==> config.mk <==
export PLATFORM = ihp-sg13g2
export DESIGN_NAME = cache_line_filler
export DESIGN_NICKNAME = d
export VERILOG_FILES = /design/src/rtl/retro_cache_pkg.sv /design/src/rtl/cache_fill_counter.sv /design/src/rtl/cache_line_filler.sv
export SDC_FILE = /design/constraint.sdc
export NUM_CORES = 1
export LEC_CHECK = 0
export BUFFER_PORTS_ARGS = -buffer_cell sg13g2_buf_2
export CORE_MARGIN = 22
export CORE_UTILIZATION = 54
export CTS_CLUSTER_DIAMETER = 120
export DETAILED_ROUTE_END_ITERATION = 12
export PLACE_DENSITY = 0.87
export SLEW_MARGIN = 20
export SYNTH_ARGS = -nofsm -noshare
export SYNTH_HDL_FRONTEND = slang
export SYNTH_HIERARCHICAL = 1
export SYNTH_SLANG_ARGS = --single-unit
==> constraint.sdc <==
create_clock -name Clk -period 2.61 [get_ports Clk]
set_input_delay 0.1305 -clock Clk [delete_from_list [all_inputs] [get_ports Clk]]
set_output_delay 0.1305 -clock Clk [all_outputs]
set_load 0.02 [all_outputs]
==> src/rtl/retro_cache_pkg.sv <==
// Shared definitions for the cartridge-cache line filler.
//   fill_state_t : filler FSM states
//   CACHE_LINE_BITS / LINE_BYTES / COUNT_W : default line geometry
//   align_line() : clears the in-line offset bits of a byte address
package retro_cache_pkg;

  typedef enum logic [1:0] {
    IDLE   = 2'd0,
    FILL   = 2'd1,
    SETTLE = 2'd2
  } fill_state_t;

  localparam int CACHE_LINE_BITS = 7;
  localparam int LINE_BYTES      = 1 << CACHE_LINE_BITS;
  // One extra bit so a counter can reach LINE_BYTES and mean "done".
  localparam int COUNT_W         = CACHE_LINE_BITS + 1;

  // Wide enough for any realistic bank+address concatenation; callers
  // size-cast the result back to their own address width.
  localparam int ALIGN_W = 64;

  function automatic logic [ALIGN_W-1:0] align_line(input logic [ALIGN_W-1:0] addr,
                                                    input int line_bits);
    logic [ALIGN_W-1:0] mask;
    mask = '1;
    mask = mask << line_bits;
    return addr & mask;
  endfunction

endpackage

==> src/rtl/cache_fill_counter.sv <==
// Issue/receive byte counters for one line fill.
//   clk, reset_n   : clock, synchronous active-low reset
//   clear          : hold both counters at zero (filler idle)
//   issue_inc      : a backing-store request was accepted
//   recv_inc       : a response byte was written into the cache
//   issue_count    : requests accepted so far in this line
//   recv_count     : bytes received so far in this line
//   issue_done     : every byte of the line has been requested
//   recv_last      : the next received byte is the final one of the line
module cache_fill_counter #(
  parameter int LineBits = 7
) (
  input  logic              clk,
  input  logic              reset_n,
  input  logic              clear,
  input  logic              issue_inc,
  input  logic              recv_inc,
  output logic [LineBits:0] issue_count,
  output logic [LineBits:0] recv_count,
  output logic              issue_done,
  output logic              recv_last
);

  localparam logic [LineBits:0] ONE      = 1;
  localparam logic [LineBits:0] LAST_OFF = (1 << LineBits) - 1;

  always_ff @(posedge clk) begin
    if (!reset_n || clear) begin
      issue_count <= '0;
      recv_count  <= '0;
    end else begin
      if (issue_inc) issue_count <= issue_count + ONE;
      if (recv_inc)  recv_count  <= recv_count + ONE;
    end
  end

  // The top bit only sets once the count reaches the line size.
  assign issue_done = issue_count[LineBits];
  assign recv_last  = (recv_count == LAST_OFF);

endmodule

==> src/rtl/cache_line_filler.sv <==
// Miss-service controller in front of the one-cycle cartridge cache.
// On a core read miss it stalls the core (Delay), takes the cache port,
// streams one aligned line from the backing store into the cache, then
// spends one SETTLE cycle handing the port back so the replayed access hits.
//
// Ports
//   Clk, ResetN        : single clock, synchronous active-low reset
//   CoreAccess/Write   : core access strobe / write qualifier
//   CoreAddress/Bank   : core address within bank, current bank number
//   CacheDataReady     : cache hit for the current core read
//   Delay              : stall request to the CCCU
//   FillOwnsCache      : cache-port mux select (1 = filler)
//   FillAccess/Address/Data : cache write port driven during a fill
//   MemRead/MemAddress : backing-store request, held until MemReady
//   MemReady           : request accepted this cycle
//   MemValid/MemData   : in-order read response
//
// Handshake: a request transfers on a cycle where MemRead && MemReady;
// MemRead and MemAddress do not change until that cycle. Responses need
// no back-pressure: every MemValid cycle carries exactly one byte for the
// oldest outstanding request.
module cache_line_filler
  import retro_cache_pkg::*;
#(
  parameter int AddressBusWidth = 16,
  parameter int BankBits        = 8,
  parameter int DataBusWidth    = 8,
  parameter int CacheLineBits   = CACHE_LINE_BITS
) (
  input  logic                                Clk,
  input  logic                                ResetN,
  input  logic                                CoreAccess,
  input  logic                                CoreWrite,
  input  logic [AddressBusWidth-1:0]          CoreAddress,
  input  logic [BankBits-1:0]                 CoreBank,
  input  logic                                CacheDataReady,
  output logic                                Delay,
  output logic                                FillOwnsCache,
  output logic                                FillAccess,
  output logic [AddressBusWidth+BankBits-1:0] FillAddress,
  output logic [DataBusWidth-1:0]             FillData,
  output logic                                MemRead,
  output logic [AddressBusWidth+BankBits-1:0] MemAddress,
  input  logic                                MemReady,
  input  logic                                MemValid,
  input  logic [DataBusWidth-1:0]             MemData
);

  localparam int FullW = AddressBusWidth + BankBits;
  localparam int CntW  = CacheLineBits + 1;

  fill_state_t      state;
  logic [FullW-1:0] line_base;
  logic             delay_q;
  logic             owns_q;

  logic [CntW-1:0]  issue_count;
  logic [CntW-1:0]  recv_count;
  logic             issue_done;
  logic             recv_last;

  logic             miss;
  logic             start;
  logic             mem_read;
  logic             fill_access;
  logic [FullW-1:0] issue_addr;
  logic [FullW-1:0] recv_addr;

  assign miss  = CoreAccess & ~CoreWrite & ~CacheDataReady;
  // Only an idle filler reacts to the core; while filling, Delay has the
  // core frozen and whatever it presents is stale.
  assign start = ResetN & (state == IDLE) & miss;

  assign mem_read = (state == FILL) & ~issue_done;
  // A response with nothing outstanding (or outside FILL) is dropped.
  assign fill_access = (state == FILL) & MemValid & (recv_count != issue_count);

  // The line is aligned, so OR-ing the offset in never carries.
  assign issue_addr = line_base | {{(FullW-CntW){1'b0}}, issue_count};
  assign recv_addr  = line_base | {{(FullW-CntW){1'b0}}, recv_count};

  cache_fill_counter #(
    .LineBits (CacheLineBits)
  ) u_counter (
    .clk         (Clk),
    .reset_n     (ResetN),
    .clear       (state == IDLE),
    .issue_inc   (mem_read & MemReady),
    .recv_inc    (fill_access),
    .issue_count (issue_count),
    .recv_count  (recv_count),
    .issue_done  (issue_done),
    .recv_last   (recv_last)
  );

  always_ff @(posedge Clk) begin
    if (!ResetN) begin
      state     <= IDLE;
      line_base <= '0;
      delay_q   <= 1'b0;
      owns_q    <= 1'b0;
    end else begin
      case (state)
        IDLE: begin
          if (miss) begin
            line_base <= FullW'(align_line(ALIGN_W'({CoreBank, CoreAddress}), CacheLineBits));
            state     <= FILL;
            delay_q   <= 1'b1;
            owns_q    <= 1'b1;
          end
        end
        FILL: begin
          if (fill_access && recv_last) begin
            state  <= SETTLE;
            owns_q <= 1'b0;
          end
        end
        SETTLE: begin
          // Port is back with the core; Delay drops next cycle for the replay.
          state   <= IDLE;
          delay_q <= 1'b0;
        end
        default: begin
          state   <= IDLE;
          delay_q <= 1'b0;
          owns_q  <= 1'b0;
        end
      endcase
    end
  end

  // Delay rises combinationally in the miss cycle, then stays registered.
  assign Delay         = start | delay_q;
  assign FillOwnsCache = owns_q;
  assign MemRead       = mem_read;
  assign MemAddress    = mem_read ? issue_addr : '0;
  assign FillAccess    = fill_access;
  assign FillAddress   = fill_access ? recv_addr : '0;
  assign FillData      = fill_access ? MemData : '0;

  a_mem_valid_expected : assert property (@(posedge Clk) disable iff (!ResetN)
    MemValid |-> fill_access)
    else $warning("cache_line_filler: MemValid with no outstanding request, byte dropped");

endmodule
==> ihp-sg13g2_excerpts/config.mk <==
# Excerpt of ihp-sg13g2/config.mk
# The design's config.mk overrides what is set with ?=.
export DONT_USE_CELLS += \
sg13g2_lgcp_1 \
sg13g2_sighold \
sg13g2_slgcp_1 \
sg13g2_dfrbp_2
export IO_PLACER_V ?= Metal2
export IO_PLACER_H ?= Metal3
export MIN_ROUTING_LAYER    ?= Metal2
export MAX_ROUTING_LAYER    ?= Metal5
==> ihp-sg13g2_excerpts/tech.lef <==
# Excerpt of ihp-sg13g2/lef/sg13g2_tech.lef
LAYER Metal2
  TYPE ROUTING ;
  DIRECTION VERTICAL ;
  PITCH 0.48 ;
  WIDTH 0.20 ;
END Metal2
LAYER Metal3
  TYPE ROUTING ;
  DIRECTION HORIZONTAL ;
  PITCH 0.42 ;
  WIDTH 0.20 ;
END Metal3
LAYER Metal4
  TYPE ROUTING ;
  DIRECTION VERTICAL ;
  PITCH 0.48 ;
  WIDTH 0.20 ;
END Metal4
LAYER Metal5
  TYPE ROUTING ;
  DIRECTION HORIZONTAL ;
  PITCH 0.42 ;
  WIDTH 0.20 ;
END Metal5
# Excerpt of ihp-sg13g2/lef/sg13g2_stdcell.lef
SITE CoreSite
  CLASS CORE ;
  SIZE 0.48 BY 3.78 ;
END CoreSite
==> ihp-sg13g2_excerpts/setRC.tcl <==
# Excerpt of ihp-sg13g2/setRC.tcl
# Resistance in kohm and capacitance in pF, per um of wire. Final timing uses extracted values instead.
set_layer_rc -layer Metal2 -resistance 2.53519E-03 -capacitance 1.69121E-04
set_layer_rc -layer Metal3 -resistance 1.54329E-03 -capacitance 1.82832E-04
set_layer_rc -layer Metal4 -resistance 6.31424E-04 -capacitance 1.66454E-04
set_layer_rc -layer Metal5 -resistance 6.84051E-04 -capacitance 8.57431E-05
set_wire_rc -signal -resistance 2.07259E-03 -capacitance 1.73072E-04
set_wire_rc -clock -resistance 2.48603E-03 -capacitance 1.44812E-04
==> ihp-sg13g2_excerpts/cells.lib <==
/* Parts of the Liberty data used for synthesis and timing (excerpt, values as in the source).
   Cells: for some kinds of gate, the type with the most total area after synthesis of run 1. Some
   cells of the worst setup path after layout of run 1 are included. Some of that path's arcs have
   their delay table, with only the index points near the path's slews and loads. Other cells,
   attributes and tables are omitted. */
/* ihp-sg13g2/lib/sg13g2_stdcell_typ_1p20V_25C.lib */
library (sg13g2_stdcell_typ_1p20V_25C) {
  delay_model : table_lookup;
  capacitive_load_unit (1,pf);
  leakage_power_unit : "1pW";
  time_unit : "1ns";
  voltage_unit : "1V";
  nom_temperature : 25;
  nom_voltage : 1.2;
  operating_conditions (sg13g2_stdcell_typ_1p20V_25C) {
    process : 1;
    temperature : 25;
    voltage : 1.2;
  }
  lu_table_template (TIMING_DELAY_7x7ds1) {
    variable_1 : input_net_transition;
    variable_2 : total_output_net_capacitance;
  }
  cell (sg13g2_a21oi_2) {
    area : 14.5152;
    pin (Y) {
      direction : "output";
      function : "!((A1*A2)+B1)";
      timing () {
        related_pin : "A2";
        timing_sense : negative_unate;
        timing_type : combinational;
        cell_fall (TIMING_DELAY_7x7ds1) {
          index_1 ("0.0966, 0.174, 0.3294");
          index_2 ("0.001, 0.0468");
          values ( \
            "0.0687005, 0.175312", \
            "0.0866366, 0.20758", \
            "0.11129, 0.26087" \
          );
        }
      }
    }
    pin (A1) {
      direction : "input";
      capacitance : 0.00581304;
    }
    pin (A2) {
      direction : "input";
      capacitance : 0.00608028;
    }
    pin (B1) {
      direction : "input";
      capacitance : 0.00564011;
    }
  }
  cell (sg13g2_and2_1) {
    area : 9.072;
    cell_leakage_power : 137.61;
    pin (X) {
      direction : "output";
      function : "(A*B)";
      timing () {
        related_pin : "B";
        timing_sense : positive_unate;
        timing_type : combinational;
        cell_fall (TIMING_DELAY_7x7ds1) {
          index_1 ("0.0186, 0.0966");
          index_2 ("0.001, 0.0234");
          values ( \
            "0.0614448, 0.117965", \
            "0.0973659, 0.155017" \
          );
        }
      }
    }
    pin (A) {
      direction : "input";
      capacitance : 0.00254256;
    }
    pin (B) {
      direction : "input";
      capacitance : 0.00253612;
    }
  }
  cell (sg13g2_dfrbpq_1) {
    area : 48.9888;
    cell_leakage_power : 510.516;
    pin (Q) {
      direction : "output";
      function : "IQ";
      timing () {
        related_pin : "CLK";
        timing_sense : non_unate;
        timing_type : rising_edge;
        cell_rise (TIMING_DELAY_7x7ds1) {
          index_1 ("0.0186, 0.0966, 0.174");
          index_2 ("0.0234, 0.039, 0.0648");
          values ( \
            "0.221556, 0.264872, 0.336742", \
            "0.259702, 0.303134, 0.374646", \
            "0.28525, 0.328671, 0.400172" \
          );
        }
      }
    }
    pin (CLK) {
      direction : "input";
      capacitance : 0.00276968;
    }
    pin (D) {
      direction : "input";
      capacitance : 0.00141962;
    }
    pin (RESET_B) {
      direction : "input";
      capacitance : 0.00508666;
    }
    ff (IQ,IQN) {
      clear : "RESET_B'";
      clocked_on : "CLK";
      next_state : "D";
    }
  }
  cell (sg13g2_mux2_1) {
    area : 18.144;
    cell_leakage_power : 246.339;
    pin (X) {
      direction : "output";
      function : "(!S*A0)+(S*A1)";
    }
    pin (A0) {
      direction : "input";
      capacitance : 0.00278055;
    }
    pin (A1) {
      direction : "input";
      capacitance : 0.00288461;
    }
    pin (S) {
      direction : "input";
      capacitance : 0.00505031;
    }
  }
  cell (sg13g2_xor2_1) {
    area : 14.5152;
    cell_leakage_power : 184.817;
    pin (X) {
      direction : "output";
      function : "(A^B)";
      timing () {
        related_pin : "A";
        timing_sense : non_unate;
        timing_type : combinational;
        cell_fall (TIMING_DELAY_7x7ds1) {
          index_1 ("0.0966, 0.174");
          index_2 ("0.001, 0.0234");
          values ( \
            "0.0733045, 0.176361", \
            "0.0923282, 0.208669" \
          );
        }
      }
    }
    pin (A) {
      direction : "input";
      capacitance : 0.00574527;
    }
    pin (B) {
      direction : "input";
      capacitance : 0.00513561;
    }
  }
}
-- Yosys cells after proc, flatten, opt, wreduce, memory -nomap -nowiden
Cells that the tools add are included.
- register bits: 37
- input bits: 39
- output and inout bits: 60
- word-level logic and storage cells: 48
- add/sub/neg operators: 2
- eq/ne operators: 6
- mux-type cells: 10
- bitwise operators: 16
- reductions and logical operators: 8
- operators with widths (kind ; count):
    24-bit two-way mux ; 2
    24-bit by 8-bit OR with 24-bit output ; 2
    8-bit by 1-bit adder with 8-bit output (second input constant) ; 2
    1-bit AND ; 8
    8-bit by 7-bit equality test with 1-bit output (second input constant) ; 1
    8-bit two-way mux ; 1
    8-bit inequality test ; 1
    2-bit AND reduction ; 3
    1-bit NOT ; 5
    2-bit two-way mux ; 2
    2-bit one-hot mux with 2 select lines ; 1
    1-bit one-hot mux with 3 select lines ; 1
    3-bit AND reduction ; 1
    2-bit by 1-bit equality test with 1-bit output (second input constant) ; 1
    2-bit equality test (second input constant) ; 1
    2-bit zero test ; 1
    1-bit two-way mux ; 2
    2-bit by 1-bit inequality test with 1-bit output (second input constant) ; 1
    2-bit inequality test (second input constant) ; 1
    1-bit one-hot mux with 2 select lines ; 1
    1-bit logical AND ; 1
    1-bit zero test ; 1
    1-bit logical OR ; 1
    1-bit OR ; 1

-- Depth between registers and ports, before layout
Gate-level depths: netlist of run 1.
- depth after elaboration: 6
- mapped depth: 8
- mapped depth without buffers: 6

-- Modules after synthesis
The synthesis of run 1 kept the hierarchy.
- by module, submodules not included (module ; instances ; cells each ; area an instance (µm²) ; seq. area each (µm²)):
    cache_line_filler ; 1 ; 157 ; 2534.7 ; 1028.8
    cache_fill_counter ; 1 ; 80 ; 1433.4 ; 783.8

-- Least setup slack after synthesis of run 1
Ideal clock, no wire load.
- path type: flip-flop to flip-flop
- start point: reg u_counter.issue_count[7]
- end point: reg u_counter.recv_count[6]
- setup time: 0.127 ns
- data arrival time: 1.224 ns
- required time: 2.483 ns
- path slack: 1.259 ns
- cell stages (with the launch flop): 9
- buffers on the path: 2
- period minus slack after synthesis: 1.351 ns
- cell sequence: dfrbpq_1 buf_1 xor2_1 nor4_2 a21oi_2 buf_8 nand4_1 or3_1 a21oi_1
- longest elaborated chain between the ends: 2
- RTL lines (what ; line ; RTL):
    start: declaration ; cache_fill_counter.sv:18 ; output logic [LineBits:0] issue_count,
    start signal: assignment ; cache_fill_counter.sv:32 ; if (issue_inc) issue_count <= issue_count + ONE;
    8-bit inequality test ; cache_line_filler.sv:76 ; assign fill_access = (state == FILL) & MemValid & (recv_count != issue_count);
    1-bit AND ; cache_line_filler.sv:76 ;
    net FillAccess ; cache_line_filler.sv:39 ; output logic FillAccess,
    end signal: assignment ; cache_fill_counter.sv:33 ; if (recv_inc) recv_count <= recv_count + ONE;
    end: declaration ; cache_fill_counter.sv:19 ; output logic [LineBits:0] recv_count,
The timed path passes the listed nets, and every way through them passes these cells.
A chain may end at the register's enable or synchronous reset.

-- Worst setup path in the final report of run 1
- start point: reg u_counter.recv_count[0]
- end point: out FillData[3]
- longest elaborated chain between the ends: 3
- RTL lines (what ; line ; RTL):
    8-bit inequality test ; cache_line_filler.sv:76 ;
    1-bit AND ; cache_line_filler.sv:76 ;
    8-bit two-way mux ; cache_line_filler.sv:139 ; assign FillData = fill_access ? MemData : '0;
    end: declaration ; cache_line_filler.sv:41 ; output logic [DataBusWidth-1:0] FillData,
No other way between the ends.

-- The excerpt's cells in the synthesized netlist of run 1
- cells by type (cell ; count ; total area (µm²)):
    dfrbpq_1 ; 37 ; 1812.6
    and2_1 ; 76 ; 689.5
    mux2_1 ; 21 ; 381.0
    xor2_1 ; 12 ; 174.2
    a21oi_2 ; 1 ; 14.5
    types not in the excerpt (23) ; 90 ; 896.3
    all cells ; 237 ; 3968.1

-- Slew, load and delay along the final worst setup path of run 1
With extracted wires. A load is pins plus wire; the timer also models wire resistance, so a delay can differ from the table's value at that load.
- path type: flip-flop to output port
- clock arrival at the launching flip-flop: 0.2229 ns
- arcs (cell ; pins ; transitions ; input wire delay (ns) ; slew at the input (ns) ; load capacitance (pF) ; cell delay (ns) ; output arrival (ns)):
    dfrbpq_1 ; CLK->Q ; rise->rise ; 0.0000 ; 0.0428 ; 0.0390 ; 0.2764 ; 0.4994
    xor2_1 ; A->X ; rise->fall ; 0.0005 ; 0.1629 ; 0.0087 ; 0.1288 ; 0.6286
    nor4_2 ; B->Y ; fall->rise ; 0.0001 ; 0.0860 ; 0.0134 ; 0.2033 ; 0.8321
    a21oi_2 ; A2->Y ; rise->fall ; 0.0000 ; 0.1712 ; 0.0153 ; 0.1236 ; 0.9557
    buf_1 ; A->X ; fall->fall ; 0.0004 ; 0.0850 ; 0.0287 ; 0.1486 ; 1.1047
    buf_1 ; A->X ; fall->fall ; 0.0004 ; 0.0952 ; 0.0380 ; 0.1739 ; 1.2791
    buf_1 ; A->X ; fall->fall ; 0.0006 ; 0.1231 ; 0.0265 ; 0.1562 ; 1.4359
    and2_1 ; B->X ; fall->fall ; 0.0003 ; 0.0888 ; 0.0035 ; 0.1001 ; 1.5363
    buf_2 ; A->X ; fall->fall ; 0.0000 ; 0.0238 ; 0.0244 ; 0.0947 ; 1.6310
- data arrival time: 1.6314 ns
- required time: 2.4795 ns
- path slack: 0.8481 ns

==> metrics.csv, run 1 <==
metric,value,unit
status,finished clean,
Num CTS Buffers,9,
Port Buffers,91,
clock sink count,37,
Max Clock Freq,568,MHz
die width,130,um
Via density,4.91,
r2r setup slk,1.00,ns
Worst Slack Setup Final,0.848,ns
post-synth top area cell,dfrbpq_1,
FF-to-FF End,u_counter/issue_count[7],
Post-synth top cells,"and2_1, dfrbpq_1, mux2_1",
min-delay src,CoreBank[4],
Peak supply drop,1620,uV
average wire per standard cell,23.4,um
r2r startpoint,state[0],
synth unique cells,28,
"CTS clk-pin slew, worst paths",0.04,ns
Max-slew headroom,86.3,%
CP startpoint kind,register,
layout cell share with drive strength beyond 1,27.5,%
PwrDens,217,mW/mm^2
Crit Path Category,register to primary output,
class of the worst hold path,input pin to register,
Pleak,149,nW
synthesized instance count,237,
period utilization,67.5,%
setup tns final,0,ns
initial antenna violation count,0,
global-route wire length before repair,13.6,mm
root buf cell,buf_4,
"Seq/Total Area, Yosys",45.7,%
Yosys warnings,4,
top cell type's share of synthesized area,45.7,%
Area contributors post-synth,"dfrbpq_1, and2_1, mux2_1",
DPL Wire Length,7.16,mm
ant diodes,0,
Hold Path End,line_base[20],
vias in the first global route,1899,
final worst path period need,1.76,ns
grt total ovfl,0,
final WL,8.84,mm
gr usage total,7.36,%
crit end category,primary output,
via count,1856,
Slew @ Worst Pin,0.344,ns
Initial Util,55.8,%
max-fanout violation count,0,
CTS max path bufs,2,
# Max-Cap Violations,0,
Internal Power,0.946,mW
Comb power frac,6.2,%
Die Y,130,um
pin count of the biggest net entering global routing,9,
Post-Route Skew,0.00499,ns
Power Total,1.12,mW
DRT iter0 DRCs,73,
"Slew Viols, Final",0,
post-place setup slack,1.05,ns
Final Instance Area,0.00515,sq mm
Mean Syn Cell Area,16.7,sq um
register share of total power,70.5,%
WP data required,2.48,ns
Post-DRT Antenna Nets,0,
most common cell in the synthesized netlist,and2_1,
DRT Pass-1 Iters,4,
share of power burned in the clock network,23.2,%
post-cts resize count,0,
Syn-to-layout area delta,29.7,%
Seq cells post-synth,37,
Switching Power,0.170,mW
Die ar.,0.0168,sq mm
hold_ws,0.167,ns
"Primary FF master, synth",dfrbpq_1,
post-layout util,72.4,%
DP Area,0.00500,sq mm
# IOs,99,
row count,22,
unrepaired setup endpoints after global routing,no,
Worst Hold Path Cells,3,
Core Area,0.00711,sq mm
R2R depth,6,
Post-CTS Hold Fix Bufs,0,
nets,416,
worst skew pair latency,0.22,ns
switching share of total power,15.2,%
DRC,0,
Hold Fails Final Rpt,0,
# Taps,0,
setup violators final,0,
gp weighted congestion,0.599,
Non-Filler Instances,378,
Mapped Area,0.00397,sq mm
Post-CTS Setup Bufs,0,
Placed Instances,366,
CTS tree,built,
CP Data Arrival Time,1.63,ns
H-Tree Depth,3,
critical path peak fanout,8,
## worst max-delay path: stages (launching register included)
cell and delay, ns:
dfrbpq_1 0.28, xor2_1 0.13, nor4_2 0.20, a21oi_2 0.12, buf_1 0.15, buf_1 0.17, buf_1 0.16, and2_1 0.10
buf_2 0.09
## layout make-up
cell class	count	area, sq um
clock inverter	3	16.3
multi-input combinational	182	1960
inverter	4	21.8
sequential	37	1810
fill	354	1960
timing repair buffer	106	934
clock buffer	9	131
tie	37	269
## cell usage in the layout, fill, tap and decap left out
| master | n |
|---|---|
| a21oi_1 | 5 |
| a21oi_2 | 1 |
| a221oi_1 | 1 |
| and2_1 | 76 |
| and3_1 | 3 |
| and4_1 | 2 |
| buf_1 | 15 |
| buf_2 | 91 |
| buf_4 | 9 |
| dfrbpq_1 | 37 |
| inv_1 | 7 |
| mux2_1 | 21 |
| nand2_1 | 11 |
| nand2b_1 | 2 |
| nand3_1 | 6 |
| nand3b_1 | 1 |
| nand4_1 | 2 |
| nor2_1 | 14 |
| nor2_2 | 1 |
| nor2b_1 | 6 |
| nor4_1 | 1 |
| nor4_2 | 2 |
| o21ai_1 | 8 |
| or3_1 | 3 |
| tiehi | 37 |
| xnor2_1 | 4 |
| xor2_1 | 12 |
## worst max-delay path by stage
stage / startpoint / end / slack [ns] / cells past startpoint
4_1_cts: u_counter/recv_count[0] / FillData[2] / 0.83 / 8
5_1_grt: u_counter/recv_count[0] / FillData[3] / 0.69 / 8
3_3_place_gp: state[0] / u_counter/issue_count[7] / 1.10 / 6
6_report: u_counter/recv_count[0] / FillData[3] / 0.85 / 8
2_1_floorplan: u_counter/issue_count[7] / u_counter/recv_count[6] / 1.26 / 8
3_5_place_dp: state[0] / u_counter/issue_count[7] / 1.05 / 6
## routing by layer
layer,track usage (%),wire length [um],share of wire [%]
Metal2,19.9,4980,56
Metal3,10.7,3770,43
Metal4,0,89,1.0
Metal5,0,0,0
## power by group through the flow
stage,Sequential [mW],Clock (mW),Combinational [mW]
floorplan,0.796,0,0.0403
global placement,0.796,0,0.0666
detailed placement,0.797,0,0.0682
CTS,0.787,0.267,0.0687
global route,0.787,0.290,0.0763
finish,0.787,0.259,0.0697
## state kept, by name (all words and copies together), names as in the netlist
| signal | count |
|---|---|
| delay_q | 1 |
| u_counter/recv_count | 8 |
| line_base | 17 |
| state | 2 |
| FillOwnsCache | 1 |
| u_counter/issue_count | 8 |
## cells by family after synthesis
family / count (synthesis) / synth area share [%]
other: 2 / 0.366
XOR/XNOR: 16 / 5.85
AO/OA/AOI/OAI: 15 / 3.70
buffers and inverters: 16 / 4.48
flip-flops: 37 / 45.7
AND/OR/NAND/NOR: 130 / 30.3
multiplexers: 21 / 9.60
Power figures use the tool's default switching activity.
==> run 2: changes to the inputs <==
--- a/config.mk
+++ b/config.mk
@@ -6,11 +6,12 @@
 export NUM_CORES = 1
 export LEC_CHECK = 0
 export BUFFER_PORTS_ARGS = -buffer_cell sg13g2_buf_2
+export CORE_ASPECT_RATIO = 0.5
 export CORE_MARGIN = 22
-export CORE_UTILIZATION = 54
+export CORE_UTILIZATION = 45
 export CTS_CLUSTER_DIAMETER = 120
 export DETAILED_ROUTE_END_ITERATION = 12
-export PLACE_DENSITY = 0.87
+export PLACE_DENSITY = 0.77
 export SLEW_MARGIN = 20
 export SYNTH_ARGS = -nofsm -noshare
 export SYNTH_HDL_FRONTEND = slang
==> constraint.sdc (replaced) <==
create_clock -name Clk -period 1.6 [get_ports Clk]
set_input_delay 0.08 -clock Clk [delete_from_list [all_inputs] [get_ports Clk]]
set_output_delay 0.08 -clock Clk [all_outputs]
set_load 0.02 [all_outputs]
==> run 2 against run 1 <==
Compared with the run above:
- total power is 64% higher
- final cell count is 2.1% higher
- global-route usage is 1.3 points lower
- critical endpoint is now MemAddress[14]
- sequential cell count stayed put
- largest cell class unchanged
- core utilization is 11 points lower
==> metrics.csv, run 2 (synthesis results as in run 1) <==
metric,value,unit
H-Tree Depth,3,
CTS tree,built,
clock sink count,37,
"commonest non-fill, non-tap cell in the layout",buf_2,
DRC,0,
# Max-Cap Violations,0,
die width,177,um
grt total ovfl,0,
Die ar.,0.0195,sq mm
row count,17,
global-route wire length before repair,13.1,mm
setup violators final,0,
CP startpoint kind,register,
crit end category,primary output,
vias in the first global route,1868,
DPL Wire Length,7.24,mm
Via density,4.93,
layout cell share with drive strength beyond 1,29.0,%
final worst path period need,1.48,ns
average wire per standard cell,22.7,um
Hold Fails Final Rpt,0,
setup tns final,0,ns
"CTS clk-pin slew, worst paths",0.04,ns
CP Data Arrival Time,1.40,ns
PwrDens,349,mW/mm^2
DRT iter0 DRCs,71,
period utilization,92.5,%
Max-slew headroom,87.1,%
Fillers,494,
"commonest non-fill, non-tap cells in the layout","buf_2, and2_1, tiehi, dfrbpq_1, mux2_1",
via count,1903,
Post-Route Skew,0.00668,ns
Peak supply drop,3890,uV
Port Buffers,91,
Pleak,229,nW
largest register by flop count,line_base,
WP data required,1.52,ns
status,finished clean,
max-fanout violation count,0,
gr usage total,6.09,%
pin count of the biggest net entering global routing,9,
nets,424,
gp weighted congestion,0.543,
top flop regs,"line_base: 17 flops, u_counter/issue_count: 8 flops, u_counter/recv_count: 8 flops",
max reg flops,17,
unrepaired setup endpoints after global routing,no,
DRT Pass-1 Iters,4,
# Taps,0,
final WL,8.76,mm
ant diodes,0,
Crit Path Category,register to primary output,
root buf cell,buf_4,
Initial Util,46.6,%
Num CTS Buffers,9,
Die Y,110,um
critical path peak fanout,8,
Core Area,0.00851,sq mm
class of the worst hold path,input pin to register,
hold_ws,0.119,ns
initial antenna violation count,0,
Syn-to-layout area delta,31.7,%
Slew @ Worst Pin,0.323,ns
Max Clock Freq,676,MHz
Post-DRT Antenna Nets,0,
# IOs,99,
CTS max path bufs,2,
"Slew Viols, Final",0,
Power Total,1.83,mW
worst skew pair latency,0.22,ns
run 2: changes by cell type in the layout (fill, tap and decap cells not counted), sizes merged:
| cell | previous run | this run |
|---|---|---|
| buf | 115 | 123 |
run 2: final timing paths:
check | start | to | slack, ns | cells past startpoint
min reg2reg | delay_q | delay_q | 0.32 | 2
max | state[0] | MemAddress[14] | 0.12 | 7
min | CoreAddress[10] | line_base[10] | 0.12 | 3
max reg2reg | state[0] | u_counter/recv_count[6] | 0.22 | 7
run 2: metrics by stage:
| stage | setup WS [ns] | cells | util (%) | area, sq um |
|---|---|---|---|---|
| after detailed placement | 0.152 | 370 | 59.1 | 5030 |
| after CTS | 0.00405 | 382 | 60.9 | 5180 |
| after global routing | 0.00980 | 386 | 61.4 | 5230 |
| after floorplan | 0.249 | 272 | - | 4220 |
| after global placement | 0.204 | 370 | 59.1 | 5030 |
| final | 0.121 | 386 | 61.4 | 5230 |
run 2: final cells by class:
type	count	area [sq um]	share of cell area, %
Tie cell	37	269	5.14
Sequential cell	37	1820	34.8
Clock inverter	3	16.3	0.313
Timing Repair Buffer	114	1010	19.3
Inverter	4	21.8	0.417
Clock buffer	9	131	2.50
Multi-Input combinational cell	182	1960	37.6
run 2: per-layer routing:
| metal | vias up | routed length, um | global-route usage (%) |
|---|---|---|---|
| Metal3 | 29 | 3150 | 8.19 |
| Metal1 | 1057 | - | - |
| Metal2 | 817 | 5470 | 17.3 |
| Metal5 | - | 0 | 0 |
| Metal4 | 0 | 128 | 0 |
run 2: power by group:
part | switching, mW | internal [mW] | total (mW)
Sequential | 0.00879 | 1.28 | 1.28
Combinational | 0.0558 | 0.0581 | 0.114
Clock | 0.215 | 0.212 | 0.427
Total | 0.280 | 1.54 | 1.83
run 2: worst max-delay path, cell delays in order, from the launching register on:
cell	delay, ns
dfrbpq_1	0.20
nor2b_1	0.19
nor2b_1	0.17
buf_2	0.14
buf_1	0.13
buf_2	0.14
and2_1	0.11
buf_2	0.10
run 2: what timing repair did:
item                       CTS  global route
hold buffers                 0             0
pin swaps                    0             2
setup buffers                0             4
gates resized for setup      1             4
setup endpoints to repair    1            23
==> run 3: changes to the inputs <==
--- a/config.mk
+++ b/config.mk
@@ -8,10 +8,11 @@
 export BUFFER_PORTS_ARGS = -buffer_cell sg13g2_buf_2
 export CORE_ASPECT_RATIO = 0.5
 export CORE_MARGIN = 22
-export CORE_UTILIZATION = 45
+export CORE_UTILIZATION = 50
 export CTS_CLUSTER_DIAMETER = 120
 export DETAILED_ROUTE_END_ITERATION = 12
-export PLACE_DENSITY = 0.77
+export PLACE_DENSITY = 0.81
+export SKIP_LAST_GASP = 1
 export SLEW_MARGIN = 20
 export SYNTH_ARGS = -nofsm -noshare
 export SYNTH_HDL_FRONTEND = slang
==> constraint.sdc (replaced) <==
create_clock -name Clk -period 1.65 [get_ports Clk]
set_input_delay 0.0825 -clock Clk [delete_from_list [all_inputs] [get_ports Clk]]
set_output_delay 0.0825 -clock Clk [all_outputs]
set_load 0.02 [all_outputs]
==> run 3 against run 2 <==
Compared with the run above:
- via count grew 0.37%
- clock skew grew 0.0018 ns
- first-iteration DRC count shrank 7.0%
- worst setup slack gained 0.025 ns
- routed wire length shrank 0.14%
- sequential power is essentially flat
- cell area shrank 0.69%
- highest routed layer unchanged
- largest cell class unchanged
- count of clock-buffer cells in the layout is the same
- combinational power shrank 4%
- worst hold slack lost 0.056 ns
==> metrics.csv, run 3 (synthesis results as in run 1) <==
metric,value,unit
# Taps,0,
Placed Instances,369,
# Max-Cap Violations,0,
Max Clock Freq,665,MHz
average wire per standard cell,22.8,um
layout cell share with drive strength beyond 1,27.7,%
period utilization,91.2,%
routed wl Metal4,223,um
Post-Route Skew,0.00843,ns
"commonest non-fill, non-tap cell in the layout",buf_2,
Non-Filler Instances,383,
final WL,8.74,mm
top flop regs,"line_base: 17 flops, u_counter/issue_count: 8 flops, u_counter/recv_count: 8 flops",
grt total ovfl,0,
die width,170,um
Core Area,0.00761,sq mm
unrepaired setup endpoints after global routing,no,
CP dominant cell by count,buf_1,
DRC,0,
CP Cell Sequence,xor2_1 > nor4_2 > a21oi_2 > buf_1 > buf_1 > and2_1 > buf_2,
clock sink count,37,
critical path peak fanout,8,
gp weighted congestion,0.542,
"CTS clk-pin slew, worst paths",0.05,ns
critical path depth,7,
Pleak,178,nW
"Buf+Inv Stages, Crit Path",3,
"commonest non-fill, non-tap cells in the layout","buf_2, and2_1, dfrbpq_1, tiehi, mux2_1",
DRT iter0 DRCs,66,
ant diodes,0,
largest register by flop count,line_base,
"Slew Viols, Final",0,
CP Data Arrival Time,1.42,ns
hold_ws,0.0625,ns
Worst path max stage delay,0.23,ns
worst skew pair latency,0.23,ns
pin count of the biggest net entering global routing,9,
Power Total,1.77,mW
Syn-to-layout area delta,30.8,%
H-Tree Depth,3,
R2R depth,6,
via count,1910,
Slew @ Worst Pin,0.232,ns
crit path max-delay cell type,dfrbpq_1,
Final Instance Area,0.00519,sq mm
PwrDens,341,mW/mm^2
setup violators final,0,
final worst path period need,1.50,ns
Max-slew headroom,90.8,%
WP data required,1.57,ns
Post-DRT Antenna Nets,0,
Via density,4.99,
Num CTS Buffers,9,
initial antenna violation count,0,
setup tns final,0,ns
"CP delay by family, top",buffers and inverters,
class of the worst hold path,input pin to register,
CTS max path bufs,2,
DR WL Metal3,3.25,mm
global-route wire length before repair,13.7,mm
nets,421,
Initial Util,52.2,%
max reg flops,17,
# IOs,99,
Fillers,394,
status,finished clean,
vias in the first global route,1993,
Crit Path Category,register to primary output,
DPL Wire Length,7.17,mm
Die Y,107,um
Multi-input gate area,0.00197,sq mm
Die ar.,0.0182,sq mm
DRT Pass-1 Iters,4,
Port Buffers,91,
row count,16,
CP startpoint kind,register,
crit end category,primary output,
Reg area,0.00181,sq mm
Hold Fails Final Rpt,0,
Worst Hold Path Cells,2,
CTS tree,built,
gr usage total,6.83,%
max-fanout violation count,0,
DP Area,0.00502,sq mm
root buf cell,buf_4,
Peak supply drop,6550,uV
wl on Metal2,5.27,mm
-- run 3: repair_timing --
item                                    in CTS  in global routing
endpoints found under the setup margin       0                 27
setup buffers                                0                  2
hold endpoints to repair                     0                  0
resized for setup                            0                  1
hold buffers                                 0                  0
-- run 3: final timing paths --
path | start | endpoint | slack [ns]
min reg2reg | FillOwnsCache | FillOwnsCache | 0.33
min | ResetN | state[1] | 0.06
max | u_counter/recv_count[2] | FillAddress[19] | 0.15
max reg2reg | state[0] | u_counter/issue_count[5] | 0.36
-- run 3: worst reg2reg max path: stages (launching register included) --
cell	delay, ns
dfrbpq_1	0.21
nor2b_2	0.15
nor2b_1	0.14
and2_1	0.15
and4_1	0.23
nand3_1	0.13
mux2_1	0.16
-- run 3: cell type report --
| class | instances | area share (%) |
|---|---|---|
| tie cells | 37 | 5.17 |
| clock inverters | 3 | 0.315 |
| repair buffers | 111 | 18.7 |
| inverters | 4 | 0.420 |
| clock buffers | 9 | 2.52 |
| flip-flops and latches | 37 | 34.9 |
| multi-input cells | 182 | 37.9 |
-- run 3: metrics by stage --
| step | utilization (%) | worst slack, ns |
|---|---|---|
| 2_1_floorplan | - | 0.299 |
| 6_report | 68.2 | 0.145 |
| 3_3_place_gp | 66.1 | 0.332 |
| 4_1_cts | 68.0 | 0.0418 |
| 5_1_grt | 68.2 | 0.0376 |
| 3_5_place_dp | 66.1 | 0.295 |
-- run 3: per-layer routing --
metal	track usage [%]	part of all wire [%]	up-vias
Metal1	-	-	1051
Metal4	0	2.6	0
Metal2	19.8	60	825
Metal5	0	0	-
Metal3	9.12	37	34
-- run 3: where the power goes --
| part | total [mW] | switching (mW) | internal [mW] |
|---|---|---|---|
| Combinational | 0.110 | 0.0541 | 0.0554 |
| Sequential | 1.25 | 0.00907 | 1.24 |
| Clock | 0.414 | 0.208 | 0.205 |
| Total | 1.77 | 0.271 | 1.50 |
